### config.mk
export PLATFORM = ihp-sg13g2
export DESIGN_NAME = barrel_shifter_pipe
export DESIGN_NICKNAME = d
export VERILOG_FILES = /design/src/rtl/barrel_pkg.sv /design/src/rtl/barrel_stage.sv /design/src/rtl/barrel_shifter_pipe.sv
export SDC_FILE = /design/constraint.sdc
export NUM_CORES = 1
export LEC_CHECK = 0
export BUFFER_PORTS_ARGS = -buffer_cell sg13g2_buf_1
export CAP_MARGIN = 20
export CORE_UTILIZATION = 50
export CTS_CLUSTER_DIAMETER = 80
export DETAILED_ROUTE_END_ITERATION = 16
export HOLD_SLACK_MARGIN = 0.06
export PLACE_DENSITY = 0.76
export SYNTH_ARGS = -nofsm -noshare
export SYNTH_HDL_FRONTEND = slang
export SYNTH_SLANG_ARGS = --single-unit
### constraint.sdc
create_clock -name clk -period 1.9 [get_ports clk]
set_input_delay 0.095 -clock clk [delete_from_list [all_inputs] [get_ports clk]]
set_output_delay 0.095 -clock clk [all_outputs]
set_load 0.01 [all_outputs]
### src/rtl/barrel_pkg.sv
// Shared op-code encodings and decode helper for the pipelined barrel shifter.
package barrel_pkg;

  localparam logic [2:0] OP_SLL = 3'd0;
  localparam logic [2:0] OP_SRL = 3'd1;
  localparam logic [2:0] OP_SRA = 3'd2;
  localparam logic [2:0] OP_ROL = 3'd3;
  localparam logic [2:0] OP_ROR = 3'd4;

  function automatic logic op_is_legal(input logic [2:0] op);
    return (op <= OP_ROR);
  endfunction

endpackage

### src/rtl/barrel_stage.sv
// One shifter stage: conditionally shift by SHIFT, then register everything under adv.
module barrel_stage
  import barrel_pkg::*;
#(
  parameter int WIDTH = 8,
  parameter int SHIFT = 1,
  parameter int AMT_W = 3
) (
  input  logic             clk,
  input  logic             rst_n,
  input  logic             i_adv,
  input  logic             i_valid,
  input  logic             i_err,
  input  logic             i_fill,
  input  logic [2:0]       i_op,
  input  logic [AMT_W-1:0] i_amt,
  input  logic [WIDTH-1:0] i_data,
  output logic             o_valid,
  output logic             o_err,
  output logic             o_fill,
  output logic [2:0]       o_op,
  output logic [AMT_W-1:0] o_amt,
  output logic [WIDTH-1:0] o_data
);

  localparam int BIT = $clog2(SHIFT);

  logic [WIDTH-1:0] w_shifted;

  // Illegal ops fall to the default arm and pass data through untouched.
  always_comb begin
    w_shifted = i_data;
    if (i_amt[BIT]) begin
      case (i_op)
        OP_SLL:  w_shifted = {i_data[WIDTH-SHIFT-1:0], {SHIFT{1'b0}}};
        OP_SRL:  w_shifted = {{SHIFT{1'b0}}, i_data[WIDTH-1:SHIFT]};
        OP_SRA:  w_shifted = {{SHIFT{i_fill}}, i_data[WIDTH-1:SHIFT]};
        OP_ROL:  w_shifted = {i_data[WIDTH-SHIFT-1:0], i_data[WIDTH-1:WIDTH-SHIFT]};
        OP_ROR:  w_shifted = {i_data[SHIFT-1:0], i_data[WIDTH-1:SHIFT]};
        default: w_shifted = i_data;
      endcase
    end
  end

  always_ff @(posedge clk or negedge rst_n) begin
    if (!rst_n) begin
      o_valid <= 1'b0;
      o_err   <= 1'b0;
      o_fill  <= 1'b0;
      o_op    <= '0;
      o_amt   <= '0;
      o_data  <= '0;
    end else if (i_adv) begin
      o_valid <= i_valid;
      o_err   <= i_err;
      o_fill  <= i_fill;
      o_op    <= i_op;
      o_amt   <= i_amt;
      o_data  <= w_shifted;
    end
  end

endmodule

### src/rtl/barrel_shifter_pipe.sv
// Pipelined barrel shifter: one register stage per shift-amount bit, global stall on back-pressure.
// Handshake: a transfer occurs on a rising edge where valid & ready are both 1; in_ready = !out_valid | out_ready.
module barrel_shifter_pipe
  import barrel_pkg::*;
#(
  parameter int WIDTH = 8
) (
  input  logic                       clk,
  input  logic                       rst_n,
  input  logic                       in_valid,
  output logic                       in_ready,
  input  logic [WIDTH-1:0]           in_data,
  input  logic [$clog2(WIDTH)-1:0]   in_amt,
  input  logic [2:0]                 in_op,
  output logic                       out_valid,
  input  logic                       out_ready,
  output logic [WIDTH-1:0]           out_data,
  output logic                       out_err
);

  localparam int SHAMT_W = $clog2(WIDTH);

  logic                  w_adv;
  logic [SHAMT_W:0]      w_valid;
  logic [SHAMT_W:0]      w_err;
  logic [SHAMT_W:0]      w_fill;
  logic [2:0]            w_op   [SHAMT_W+1];
  logic [SHAMT_W-1:0]    w_amt  [SHAMT_W+1];
  logic [WIDTH-1:0]      w_data [SHAMT_W+1];
  logic [SHAMT_W+3:0]    w_unused_tail;

  assign w_adv    = !out_valid || out_ready;
  assign in_ready = w_adv;

  // The SRA fill bit is latched from the original MSB so every stage sees the true sign.
  assign w_valid[0] = in_valid;
  assign w_err[0]   = !op_is_legal(in_op);
  assign w_fill[0]  = in_data[WIDTH-1];
  assign w_op[0]    = in_op;
  assign w_amt[0]   = in_amt;
  assign w_data[0]  = in_data;

  for (genvar k = 0; k < SHAMT_W; k++) begin : g_stage
    barrel_stage #(
      .WIDTH (WIDTH),
      .SHIFT (1 << k),
      .AMT_W (SHAMT_W)
    ) u_stage (
      .clk     (clk),
      .rst_n   (rst_n),
      .i_adv   (w_adv),
      .i_valid (w_valid[k]),
      .i_err   (w_err[k]),
      .i_fill  (w_fill[k]),
      .i_op    (w_op[k]),
      .i_amt   (w_amt[k]),
      .i_data  (w_data[k]),
      .o_valid (w_valid[k+1]),
      .o_err   (w_err[k+1]),
      .o_fill  (w_fill[k+1]),
      .o_op    (w_op[k+1]),
      .o_amt   (w_amt[k+1]),
      .o_data  (w_data[k+1])
    );
  end

  assign out_valid = w_valid[SHAMT_W];
  assign out_err   = w_err[SHAMT_W];
  assign out_data  = w_data[SHAMT_W];

  // Sideband leaving the last stage has no consumer.
  assign w_unused_tail = {w_fill[SHAMT_W], w_op[SHAMT_W], w_amt[SHAMT_W]};

endmodule

==> results.py, run 1 <==
metrics = {
    "outcome": {
        "status": "finished, final reports clean",
    },
    "place": {
        "port-buffer-count": 28,
        "detailedPlacementHpwl_um": 6210,
        "pre_cts_ws_ns": 0.619,
        "place_congestion": 0.493,
    },
    "drt": {
        "initialDrtViolationCount": 176,
        "vias_per_cell": 6.65,
        "post_drt_wl_per_cell_um": 24.4,
        "ant_nets": 0,
        "via_count": 2176,
        "wl_um": 7970,
        "remaining_drc_errors": 0,
        "drt-pass1-iter-count": 4,
    },
    "layout": {
        "multi_input_area_um2": 2080,
        "layout.area.seq_um2": 2010,
        "layout.filler_cells": 462,
        "nNetsFinal": 340,
        "areaGrowthSynthToFinish_pct": 9.55,
        "antenna-diode-count": 0,
        "drive_gt1_share_pct": 3.98,
    },
    "global_routing": {
        "grt_pass1_wl_um": 13200,
        "grt_pass1_vias": 2141,
        "grt_overflow": 0,
        "pin_count_of_the_biggest_net_entering_global_routing": 9,
        "number_of_antenna_violations_at_the_first_check_in_global_routing": 0,
        "grtUsageTotal_pct": 7.05,
    },
    "floorplan": {
        "tapcell.inserted": 0,
        "floorplan.io_pins": 29,
        "die-width_um": 129,
        "floorplan.core_area_um2": 8450,
        "fp.dieArea_um2": 16600,
        "start_util_pct": 52.0,
        "rows": 24,
        "die_height_um": 129,
    },
    "cts": {
        "cts-root-buf": "sg13g2_buf_4",
        "cts_resized": 0,
        "worstSkewPairLatency_ns": 0.23,
        "cts_tree": "done",
        "worst_setup_hold_path_clk_slew_ns": 0.05,
        "cts-htree-levels": 3,
        "numCtsBuffers": 9,
        "ctsLongestPathBuffers": 2,
        "cts_num_sinks": 41,
    },
    "setup_path": {
        "criticalPathCategory": "reg2reg",
        "ff2ff_setup_slack_ns": 0.60,
        "most_common_cell_on_crit_path": "sg13g2_buf_1",
        "cp_delay_by_family_top": "buffers and inverters",
        "timing.critical_path.slowest_stage_cell": "sg13g2_buf_1",
        "crit_path_max_incr_delay_ns": 0.21,
        "regToRegEndpoint": "g_stage[0].u_stage.o_data[4]",
        "critPathArrivalTime_ns": 1.40,
        "reg2regPathDepth": 7,
        "worstSetupPathDepth": 7,
        "timing.critical_path.to_type": "flop",
        "reg_to_reg_startpoint": "g_stage[2].u_stage.o_valid",
        "worst-path-buf-inv": 3,
        "path_max_fanout": 8,
        "critPathRequiredTime_ns": 2.00,
        "cp-start-kind": "flop",
        "crit_path_cell_trace": "nor2b_2 > buf_1 > buf_1 > buf_1 > a21o_1 > a221oi_1 > a22oi_1",
    },
    "synthesis": {
        "synth_compound_area_share_pct": 22.3,
        "syn-mean-instance-area_um2": 16.4,
        "synth_xor_area_share_pct": 0.661,
        "synth_simple_gate_area_share_pct": 14.8,
        "yosys_register_bits": 41,
        "yosysWarnings": 1,
        "synth-seq-area-share_pct": 45.8,
        "synthMuxAreaShare_pct": 9.51,
        "synthCells": 268,
        "synthesis.area_um2": 4390,
        "synth_nets": 286,
        "main_combinational_cell_family_by_area_after_synthesis": "compound AO/OA/AOI/OAI gates",
        "netlist-cell-type-count": 29,
    },
    "pwr": {
        "power_per_cell_area_nw_per_um2": 575,
        "p_leak_nw": 251,
        "vdd_ir_drop_max_v": 0.00418,
    },
    "timing": {
        "finalMaxSlewViolations": 0,
        "worst_clock_skew_ns": 0.00577,
        "setup-tns-final_ns": 0,
        "setup_repair_after_global_routing_missed_its_margin": "false",
        "worst_slew_pin_slew_ns": 0.361,
        "postLayoutSetupSlackWorst_ns": 0.596,
        "final_critical_delay_including_setup_and_external_delays_ns": 1.30,
        "timing.final.hold_violations": 0,
        "achievable-frequency_ghz": 0.767,
        "min_period_over_period_pct": 68.6,
        "slew_headroom_pct": 85.6,
        "fanout_violations": 0,
        "setup_violations": 0,
    },
    "worst_hold_path": {
        "hold_depth": 3,
        "worst_hold_startpoint": "in_op[2]",
        "hp-class": "in2reg",
        "worstHoldEndpoint": "g_stage[0].u_stage.o_op[2]",
    },
    "job": {
        "max-cap-violations": 0,
    },
}
-- registers in the layout, indices dropped and copies added, names as in the netlist --
signal / flops
g_stage.u_stage.o_err: 3
g_stage.u_stage.o_amt: 3
g_stage.u_stage.o_op: 6
g_stage.u_stage.o_fill: 2
g_stage.u_stage.o_data: 24
g_stage.u_stage.o_valid: 3
-- cell type report --
class                   instances  share of cell area [%]
multi-input cells             192                    43.2
flip-flops and latches         41                    41.8
repair buffers                 58                    9.32
clock buffers                   9                    2.72
inverters                      20                    2.26
clock inverters                 7                   0.792
-- per-stage QoR --
stage | hold slack, ns | power [mW] | instances | cell area (µm²) | utilization, %
3_5_place_dp | 0.262 | 2.39 | 308 | 4590 | 54.4
5_1_grt | 0.0870 | 2.92 | 327 | 4810 | 56.9
4_1_cts | 0.0812 | 2.78 | 327 | 4810 | 56.9
3_3_place_gp | 0.264 | 2.37 | 308 | 4590 | 54.4
2_1_floorplan | 0.191 | 2.17 | 268 | 4390 | -
6_report | 0.0961 | 2.77 | 327 | 4810 | 56.9
-- layout by cell type (no fill, tap or decap), types with 2 or more instances in the layout --
cell type,n
sg13g2_nor2b_1,8
sg13g2_nand2b_1,9
sg13g2_buf_4,9
sg13g2_and2_1,15
sg13g2_nand3b_1,3
sg13g2_buf_1,55
sg13g2_nor2_1,5
sg13g2_a21oi_1,10
sg13g2_a21o_1,7
sg13g2_a221oi_1,9
sg13g2_nor2b_2,2
sg13g2_xnor2_1,2
sg13g2_o21ai_1,38
sg13g2_nand2_1,22
sg13g2_nor4_1,2
sg13g2_nor3_1,2
sg13g2_dlygate4sd3_1,3
sg13g2_dfrbpq_1,41
sg13g2_a22oi_1,30
sg13g2_mux2_1,23
sg13g2_inv_1,27
-- worst max path at each step --
stage	to	slack [ns]	from
2_1_floorplan	g_stage[0].u_stage.o_op[1]	0.99	g_stage[2].u_stage.o_valid
6_report	g_stage[0].u_stage.o_data[4]	0.60	g_stage[2].u_stage.o_valid
3_3_place_gp	g_stage[0].u_stage.o_data[6]	0.66	in_op[0]
3_5_place_dp	g_stage[0].u_stage.o_data[4]	0.62	g_stage[2].u_stage.o_valid
4_1_cts	g_stage[0].u_stage.o_data[4]	0.60	g_stage[2].u_stage.o_valid
5_1_grt	g_stage[0].u_stage.o_data[4]	0.50	g_stage[2].u_stage.o_valid
-- report_power, final --
group          switching [mW]  total (mW)  internal (mW)
combinational           0.375       0.693          0.317
clock                   0.200       0.385          0.185
sequential              0.146        1.69           1.54
total                   0.721        2.77           2.04
-- kinds of logic after synthesis --
logic type,Yosys count
AOI/OAI and AO/OA,94
and+or+nand+nor,73
DFF,41
buffers and inverters,35
muxes,23
xor gates and xnor gates,2
-- cells in the mapped netlist (all sizes together) --
master	n	area, µm²
mux2	23	417
nor4	2	21.8
a21oi	10	90.7
dlygate4sd1	1	14.5
a21o	7	88.9
nand2b	9	81.6
nor2	6	47.2
or3	1	12.7
o21ai	38	345
or2	1	9.07
nand2	23	171
dfrbpq	41	2010
nor3	2	18.1
a22oi	30	325
xnor2	2	29.0
and4	1	14.5
and2	15	136
nor2b	10	98.0
a221oi	9	131
nand3b	3	38.1
inv	20	109
buf	14	183
-- worst min-delay path: cells and delay by family --
| kind | cells | cell delay (ns) |
|---|---|---|
| buffers and inverters | 1 | 0.11 |
| AND/OR/NAND/NOR | 1 | 0.05 |
| AO/OA/AOI/OAI | 1 | 0.04 |
-- repair_timing --
| item | in CTS | in global routing |
|---|---|---|
| endpoints found under the hold margin | 3 | 0 |
| hold buffers | 3 | 0 |
| setup buffers | 0 | 0 |
-- per-layer routing --
layer / part of all wire, % / routed length [µm] / vias to the layer above / track usage, %
Metal2: 52 / 4140 / 990 / 19.6
Metal5: 0 / 0 / - / 0
Metal3: 44 / 3470 / 73 / 9.83
Metal1: - / - / 1113 / -
Metal4: 4.4 / 349 / 0 / 0
No activity file was read; power rests on OpenSTA's default activity.
==> run 2: changes to the inputs <==
- clock period: 1.9 -> 1.2 ns (I/O delays scaled with it)
==> results.py, run 2 (synthesis results as in run 1) <==
metrics = {
    "timing": {
        "worst_clock_skew_ns": 0.00344,
        "worst_slew_pin_slew_ns": 0.313,
        "setup_violations": 0,
        "final.hold.worst_slack_ns": 0.114,
        "setup-tns-final_ns": 0,
        "final_critical_delay_including_setup_and_external_delays_ns": 1.07,
        "slew_headroom_pct": 87.5,
        "min_period_over_period_pct": 89.3,
        "postLayoutSetupSlackWorst_ns": 0.128,
        "achievable-frequency_ghz": 0.933,
        "fanout_violations": 0,
        "finalMaxSlewViolations": 0,
        "setup_repair_after_global_routing_missed_its_margin": "false",
        "timing.final.hold_violations": 0,
    },
    "drt": {
        "remaining_drc_errors": 0,
        "ant_nets": 0,
        "drt-pass1-iter-count": 4,
        "via_count": 2172,
        "post_drt_wl_per_cell_um": 23.4,
        "wl_um": 7760,
        "initialDrtViolationCount": 88,
        "vias_per_cell": 6.54,
    },
    "floorplan": {
        "die-width_um": 129,
        "die_height_um": 129,
        "tapcell.inserted": 0,
        "floorplan.io_pins": 29,
        "fp.dieArea_um2": 16600,
        "floorplan.core_area_um2": 8450,
        "start_util_pct": 52.0,
        "rows": 24,
    },
    "setup_path": {
        "timing.critical_path.to_type": "flop",
        "crit_path_max_incr_delay_ns": 0.20,
        "timing.critical_path.slowest_stage_cell": "sg13g2_nor2b_2",
        "crit_path_cell_trace": "nor2b_2 > inv_1 > buf_1 > and2_1 > a22oi_1 > o21ai_1",
        "cp-start-kind": "flop",
        "critPathArrivalTime_ns": 1.18,
        "path_max_fanout": 8,
        "criticalPathCategory": "reg2reg",
        "critPathRequiredTime_ns": 1.31,
    },
    "place": {
        "detailedPlacementHpwl_um": 6140,
        "port-buffer-count": 28,
        "pre_cts_ws_ns": 0.137,
        "place_congestion": 0.484,
    },
    "cts": {
        "cts_num_sinks": 41,
        "cts_tree": "done",
        "cts-root-buf": "sg13g2_buf_4",
        "cts_resized": 0,
        "worstSkewPairLatency_ns": 0.22,
        "worst_setup_hold_path_clk_slew_ns": 0.04,
        "numCtsBuffers": 9,
        "cts-htree-levels": 3,
        "ctsLongestPathBuffers": 2,
    },
    "layout": {
        "utilization_pct": 57.8,
        "max_flop_register": "g_stage.u_stage.o_data",
        "layout_common_cells": "53 x sg13g2_buf_1, 41 x sg13g2_dfrbpq_1, 38 x sg13g2_o21ai_1",
        "layout.cells.most_common": "sg13g2_buf_1",
        "largest_reg_flops": 24,
        "drive_gt1_share_pct": 5.72,
        "nNetsFinal": 345,
        "layout.filler_cells": 465,
        "layout.area.seq_um2": 2010,
        "areaGrowthSynthToFinish_pct": 11.2,
        "top_registers": "g_stage.u_stage.o_data (24), g_stage.u_stage.o_op (6)",
        "antenna-diode-count": 0,
        "multi_input_area_um2": 2080,
    },
    "global_routing": {
        "number_of_antenna_violations_at_the_first_check_in_global_routing": 0,
        "grt_pass1_wl_um": 13000,
        "grtUsageTotal_pct": 6.83,
        "grt_overflow": 0,
        "grt_pass1_vias": 2179,
        "pin_count_of_the_biggest_net_entering_global_routing": 9,
    },
    "pwr": {
        "total_power_mw": 4.37,
        "p_leak_nw": 248,
        "power_per_cell_area_nw_per_um2": 896,
        "vdd_ir_drop_max_v": 0.00757,
    },
    "job": {
        "max-cap-violations": 0,
    },
    "worst_hold_path": {
        "hp-class": "in2reg",
    },
    "outcome": {
        "status": "finished, final reports clean",
    },
}
## run 2: changes by cell type in the layout (fill, tap and decap cells not counted)
| cell | before | now |
|---|---|---|
| sg13g2_dlygate4sd3_1 | 3 | 4 |
| sg13g2_buf_8 | 0 | 1 |
| sg13g2_buf_1 | 55 | 53 |
| sg13g2_buf_2 | 0 | 5 |
## run 2: worst paths after layout
check / depth (start not counted) / endpoint / startpoint / slack, ns
min in group asynchronous: 1 / g_stage[2].u_stage.o_data[2] / rst_n / 0.18
min reg2reg: 1 / g_stage[2].u_stage.o_valid / g_stage[1].u_stage.o_valid / 0.29
min: 3 / g_stage[0].u_stage.o_data[5] / in_data[5] / 0.11
max: 6 / g_stage[0].u_stage.o_data[0] / g_stage[2].u_stage.o_valid / 0.13
max reg2reg: 6 / g_stage[0].u_stage.o_data[0] / g_stage[2].u_stage.o_valid / 0.13
max in group asynchronous: 3 / g_stage[1].u_stage.o_data[2] / rst_n / 0.73
## run 2: critical path: cells and delay by family, from the launching register on
family,cells,cell delay [ns]
flip-flops,1,0.19
buffers and inverters,2,0.30
AO/OA/AOI/OAI,2,0.15
AND/OR/NAND/NOR,2,0.31
## run 2: final cells by class
type                    instances  share of cell area [%]
multi-input cells             192                    42.5
flip-flops and latches         41                    41.2
repair buffers                 63                    10.6
clock buffers                   9                    2.68
inverters                      20                    2.23
clock inverters                 7                   0.781
## run 2: stage by stage
| stage | cell area, µm² | std cells |
|---|---|---|
| after global placement | 4650 | 312 |
| final | 4880 | 332 |
| after detailed placement | 4650 | 312 |
| after CTS | 4880 | 332 |
| after global routing | 4880 | 332 |
| after floorplan | 4390 | 268 |
## run 2: layer usage
metal | global-route usage, % | part of all wire, % | vias to the layer above | wire [µm]
Metal4 | 0.404 | 5.0 | 0 | 390
Metal5 | 0 | 0 | - | 0
Metal1 | - | - | 1128 | -
Metal2 | 17.7 | 52 | 978 | 4000
Metal3 | 10.2 | 43 | 66 | 3370
## run 2: timing repair
action / in CTS / in global routing
hold endpoints to repair: 4 / 0
hold buffers: 4 / 0
setup buffers: 0 / 0
## run 2: where the power goes
part	total, mW	switching [mW]	internal, mW
Clock	0.606	0.313	0.293
Sequential	2.68	0.238	2.44
Combinational	1.09	0.576	0.512
Total	4.37	1.13	3.25
==> run 3: changes to the inputs <==
- REMOVE_ABC_BUFFERS: not set -> 1
==> results.py, run 3 (synthesis results as in run 1) <==
metrics = {
    "outcome": {
        "status": "finished, final reports clean",
    },
    "place": {
        "pre_cts_ws_ns": 0.173,
        "place_congestion": 0.544,
        "detailedPlacementHpwl_um": 6000,
        "placedInstanceArea_um2": 4660,
        "place_inst": 315,
        "port-buffer-count": 28,
    },
    "setup_path": {
        "reg2regPathDepth": 4,
        "path_max_fanout": 8,
        "regToRegEndpoint": "g_stage[1].u_stage.o_data[3]",
        "cp-start-kind": "input pin",
        "ff2ff_setup_slack_ns": 0.16,
        "critPathArrivalTime_ns": 1.00,
        "criticalPathCategory": "in2out",
        "reg_to_reg_startpoint": "g_stage[0].u_stage.o_op[0]",
        "critPathRequiredTime_ns": 1.14,
        "timing.critical_path.to_type": "output pin",
    },
    "floorplan": {
        "fp.dieArea_um2": 16600,
        "floorplan.core_area_um2": 8450,
        "rows": 24,
        "die-width_um": 129,
        "start_util_pct": 52.0,
        "die_height_um": 129,
        "floorplan.io_pins": 29,
        "tapcell.inserted": 0,
    },
    "cts": {
        "cts_tree": "done",
        "cts-htree-levels": 3,
        "cts_num_sinks": 41,
        "worst_setup_hold_path_clk_slew_ns": 0.04,
        "cts-root-buf": "sg13g2_buf_4",
        "post_cts.repair.setup_buffers": 0,
        "numCtsBuffers": 9,
        "ctsLongestPathBuffers": 2,
        "worstSkewPairLatency_ns": 0.22,
    },
    "timing": {
        "final_critical_delay_including_setup_and_external_delays_ns": 1.06,
        "postLayoutSetupSlackWorst_ns": 0.143,
        "worst_slew_pin_slew_ns": 0.338,
        "fanout_violations": 0,
        "setup_repair_after_global_routing_missed_its_margin": "false",
        "timing.final.hold_violations": 0,
        "finalMaxSlewViolations": 0,
        "setup_violations": 0,
        "min_period_over_period_pct": 88.1,
        "worst_clock_skew_ns": 0.00250,
        "slew_headroom_pct": 86.5,
        "achievable-frequency_ghz": 0.946,
    },
    "drt": {
        "initialDrtViolationCount": 159,
        "post_drt_wl_per_cell_um": 22.6,
        "drt-pass1-iter-count": 4,
        "wl_um": 7600,
        "ant_nets": 0,
        "vias_per_cell": 6.34,
        "remaining_drc_errors": 0,
        "via_count": 2136,
    },
    "layout": {
        "largest_reg_flops": 24,
        "top_registers": "g_stage.u_stage.o_data (24), g_stage.u_stage.o_op (6)",
        "postLayoutCellArea_um2": 4920,
        "final-instance-count-excl-fill": 337,
        "layout_common_cells": "55 x sg13g2_buf_1, 41 x sg13g2_dfrbpq_1, 38 x sg13g2_o21ai_1",
        "nNetsFinal": 350,
        "max_flop_register": "g_stage.u_stage.o_data",
        "layout.cells.most_common": "sg13g2_buf_1",
        "areaGrowthSynthToFinish_pct": 12.1,
        "drive_gt1_share_pct": 5.93,
        "antenna-diode-count": 0,
    },
    "worst_hold_path": {
        "worst_hold_startpoint": "in_data[2]",
        "worstHoldEndpoint": "g_stage[0].u_stage.o_data[2]",
        "hp-class": "in2reg",
        "hold_depth": 3,
    },
    "job": {
        "max-cap-violations": 0,
    },
    "global_routing": {
        "grt_pass1_wl_um": 12900,
        "grtUsageTotal_pct": 6.89,
        "grt_pass1_vias": 2184,
        "pin_count_of_the_biggest_net_entering_global_routing": 9,
        "number_of_antenna_violations_at_the_first_check_in_global_routing": 0,
        "grt_overflow": 0,
    },
    "pwr": {
        "vdd_ir_drop_max_v": 0.00633,
        "power_per_cell_area_nw_per_um2": 887,
        "total_power_mw": 4.37,
        "p_leak_nw": 246,
    },
}
==> run 3: layout make-up <==
type	instances	area [µm²]
inverters	20	109
multi-input cells	192	2080
fillers	455	3530
repair buffers	68	561
clock inverters	7	38.1
flip-flops and latches	41	2010
clock buffers	9	131
==> run 3: how the worst max path moves through the flow <==
stage                                           from                            to  slack [ns]  cells after the start
final                                      out_ready                      in_ready        0.14                      6
after detailed placement                    in_op[0]  g_stage[0].u_stage.o_data[3]        0.17                      7
after CTS                                  out_ready                      in_ready        0.12                      6
after global routing                       out_ready                      in_ready        0.06                      6
after global placement                      in_op[0]  g_stage[0].u_stage.o_data[2]        0.19                      7
after floorplan           g_stage[2].u_stage.o_valid  g_stage[2].u_stage.o_data[0]       -0.54                      5
==> run 3: per-layer routing <==
layer / up-vias / global-route usage [%] / wire length [µm]
Metal2: 938 / 18.0 / 3940
Metal5: - / 0 / 0
Metal4: 0 / 0.231 / 370
Metal1: 1130 / - / -
Metal3: 68 / 10.3 / 3290
==> run 3: repair_timing <==
action / CTS / global route
gates resized for setup: 0 / 0
endpoints found under the hold margin: 7 / 0
hold buffers: 6 / 0
==> run 3: worst max-delay path, stage by stage <==
cell and delay [ns]:
sg13g2_dlygate4sd3_1 0.36, sg13g2_buf_1 0.07, sg13g2_nor2b_2 0.09, sg13g2_inv_1 0.15, sg13g2_buf_2 0.16, sg13g2_buf_1 0.11
==> run 3: per-stage QoR <==
stage          utilization (%)  hold slack, ns  TNS (ns)
2_1_floorplan                -           0.156    -10.58
3_3_place_gp              55.1           0.217         0
3_5_place_dp              55.1           0.223         0
4_1_cts                   58.3          0.0946         0
5_1_grt                   58.3           0.102         0
6_report                  58.3           0.104         0
==> run 3: where the power goes <==
group	total, mW	switching (mW)	internal, mW
logic	1.12	0.593	0.522
registers	2.66	0.218	2.44
clock network	0.592	0.299	0.292
total	4.37	1.11	3.26
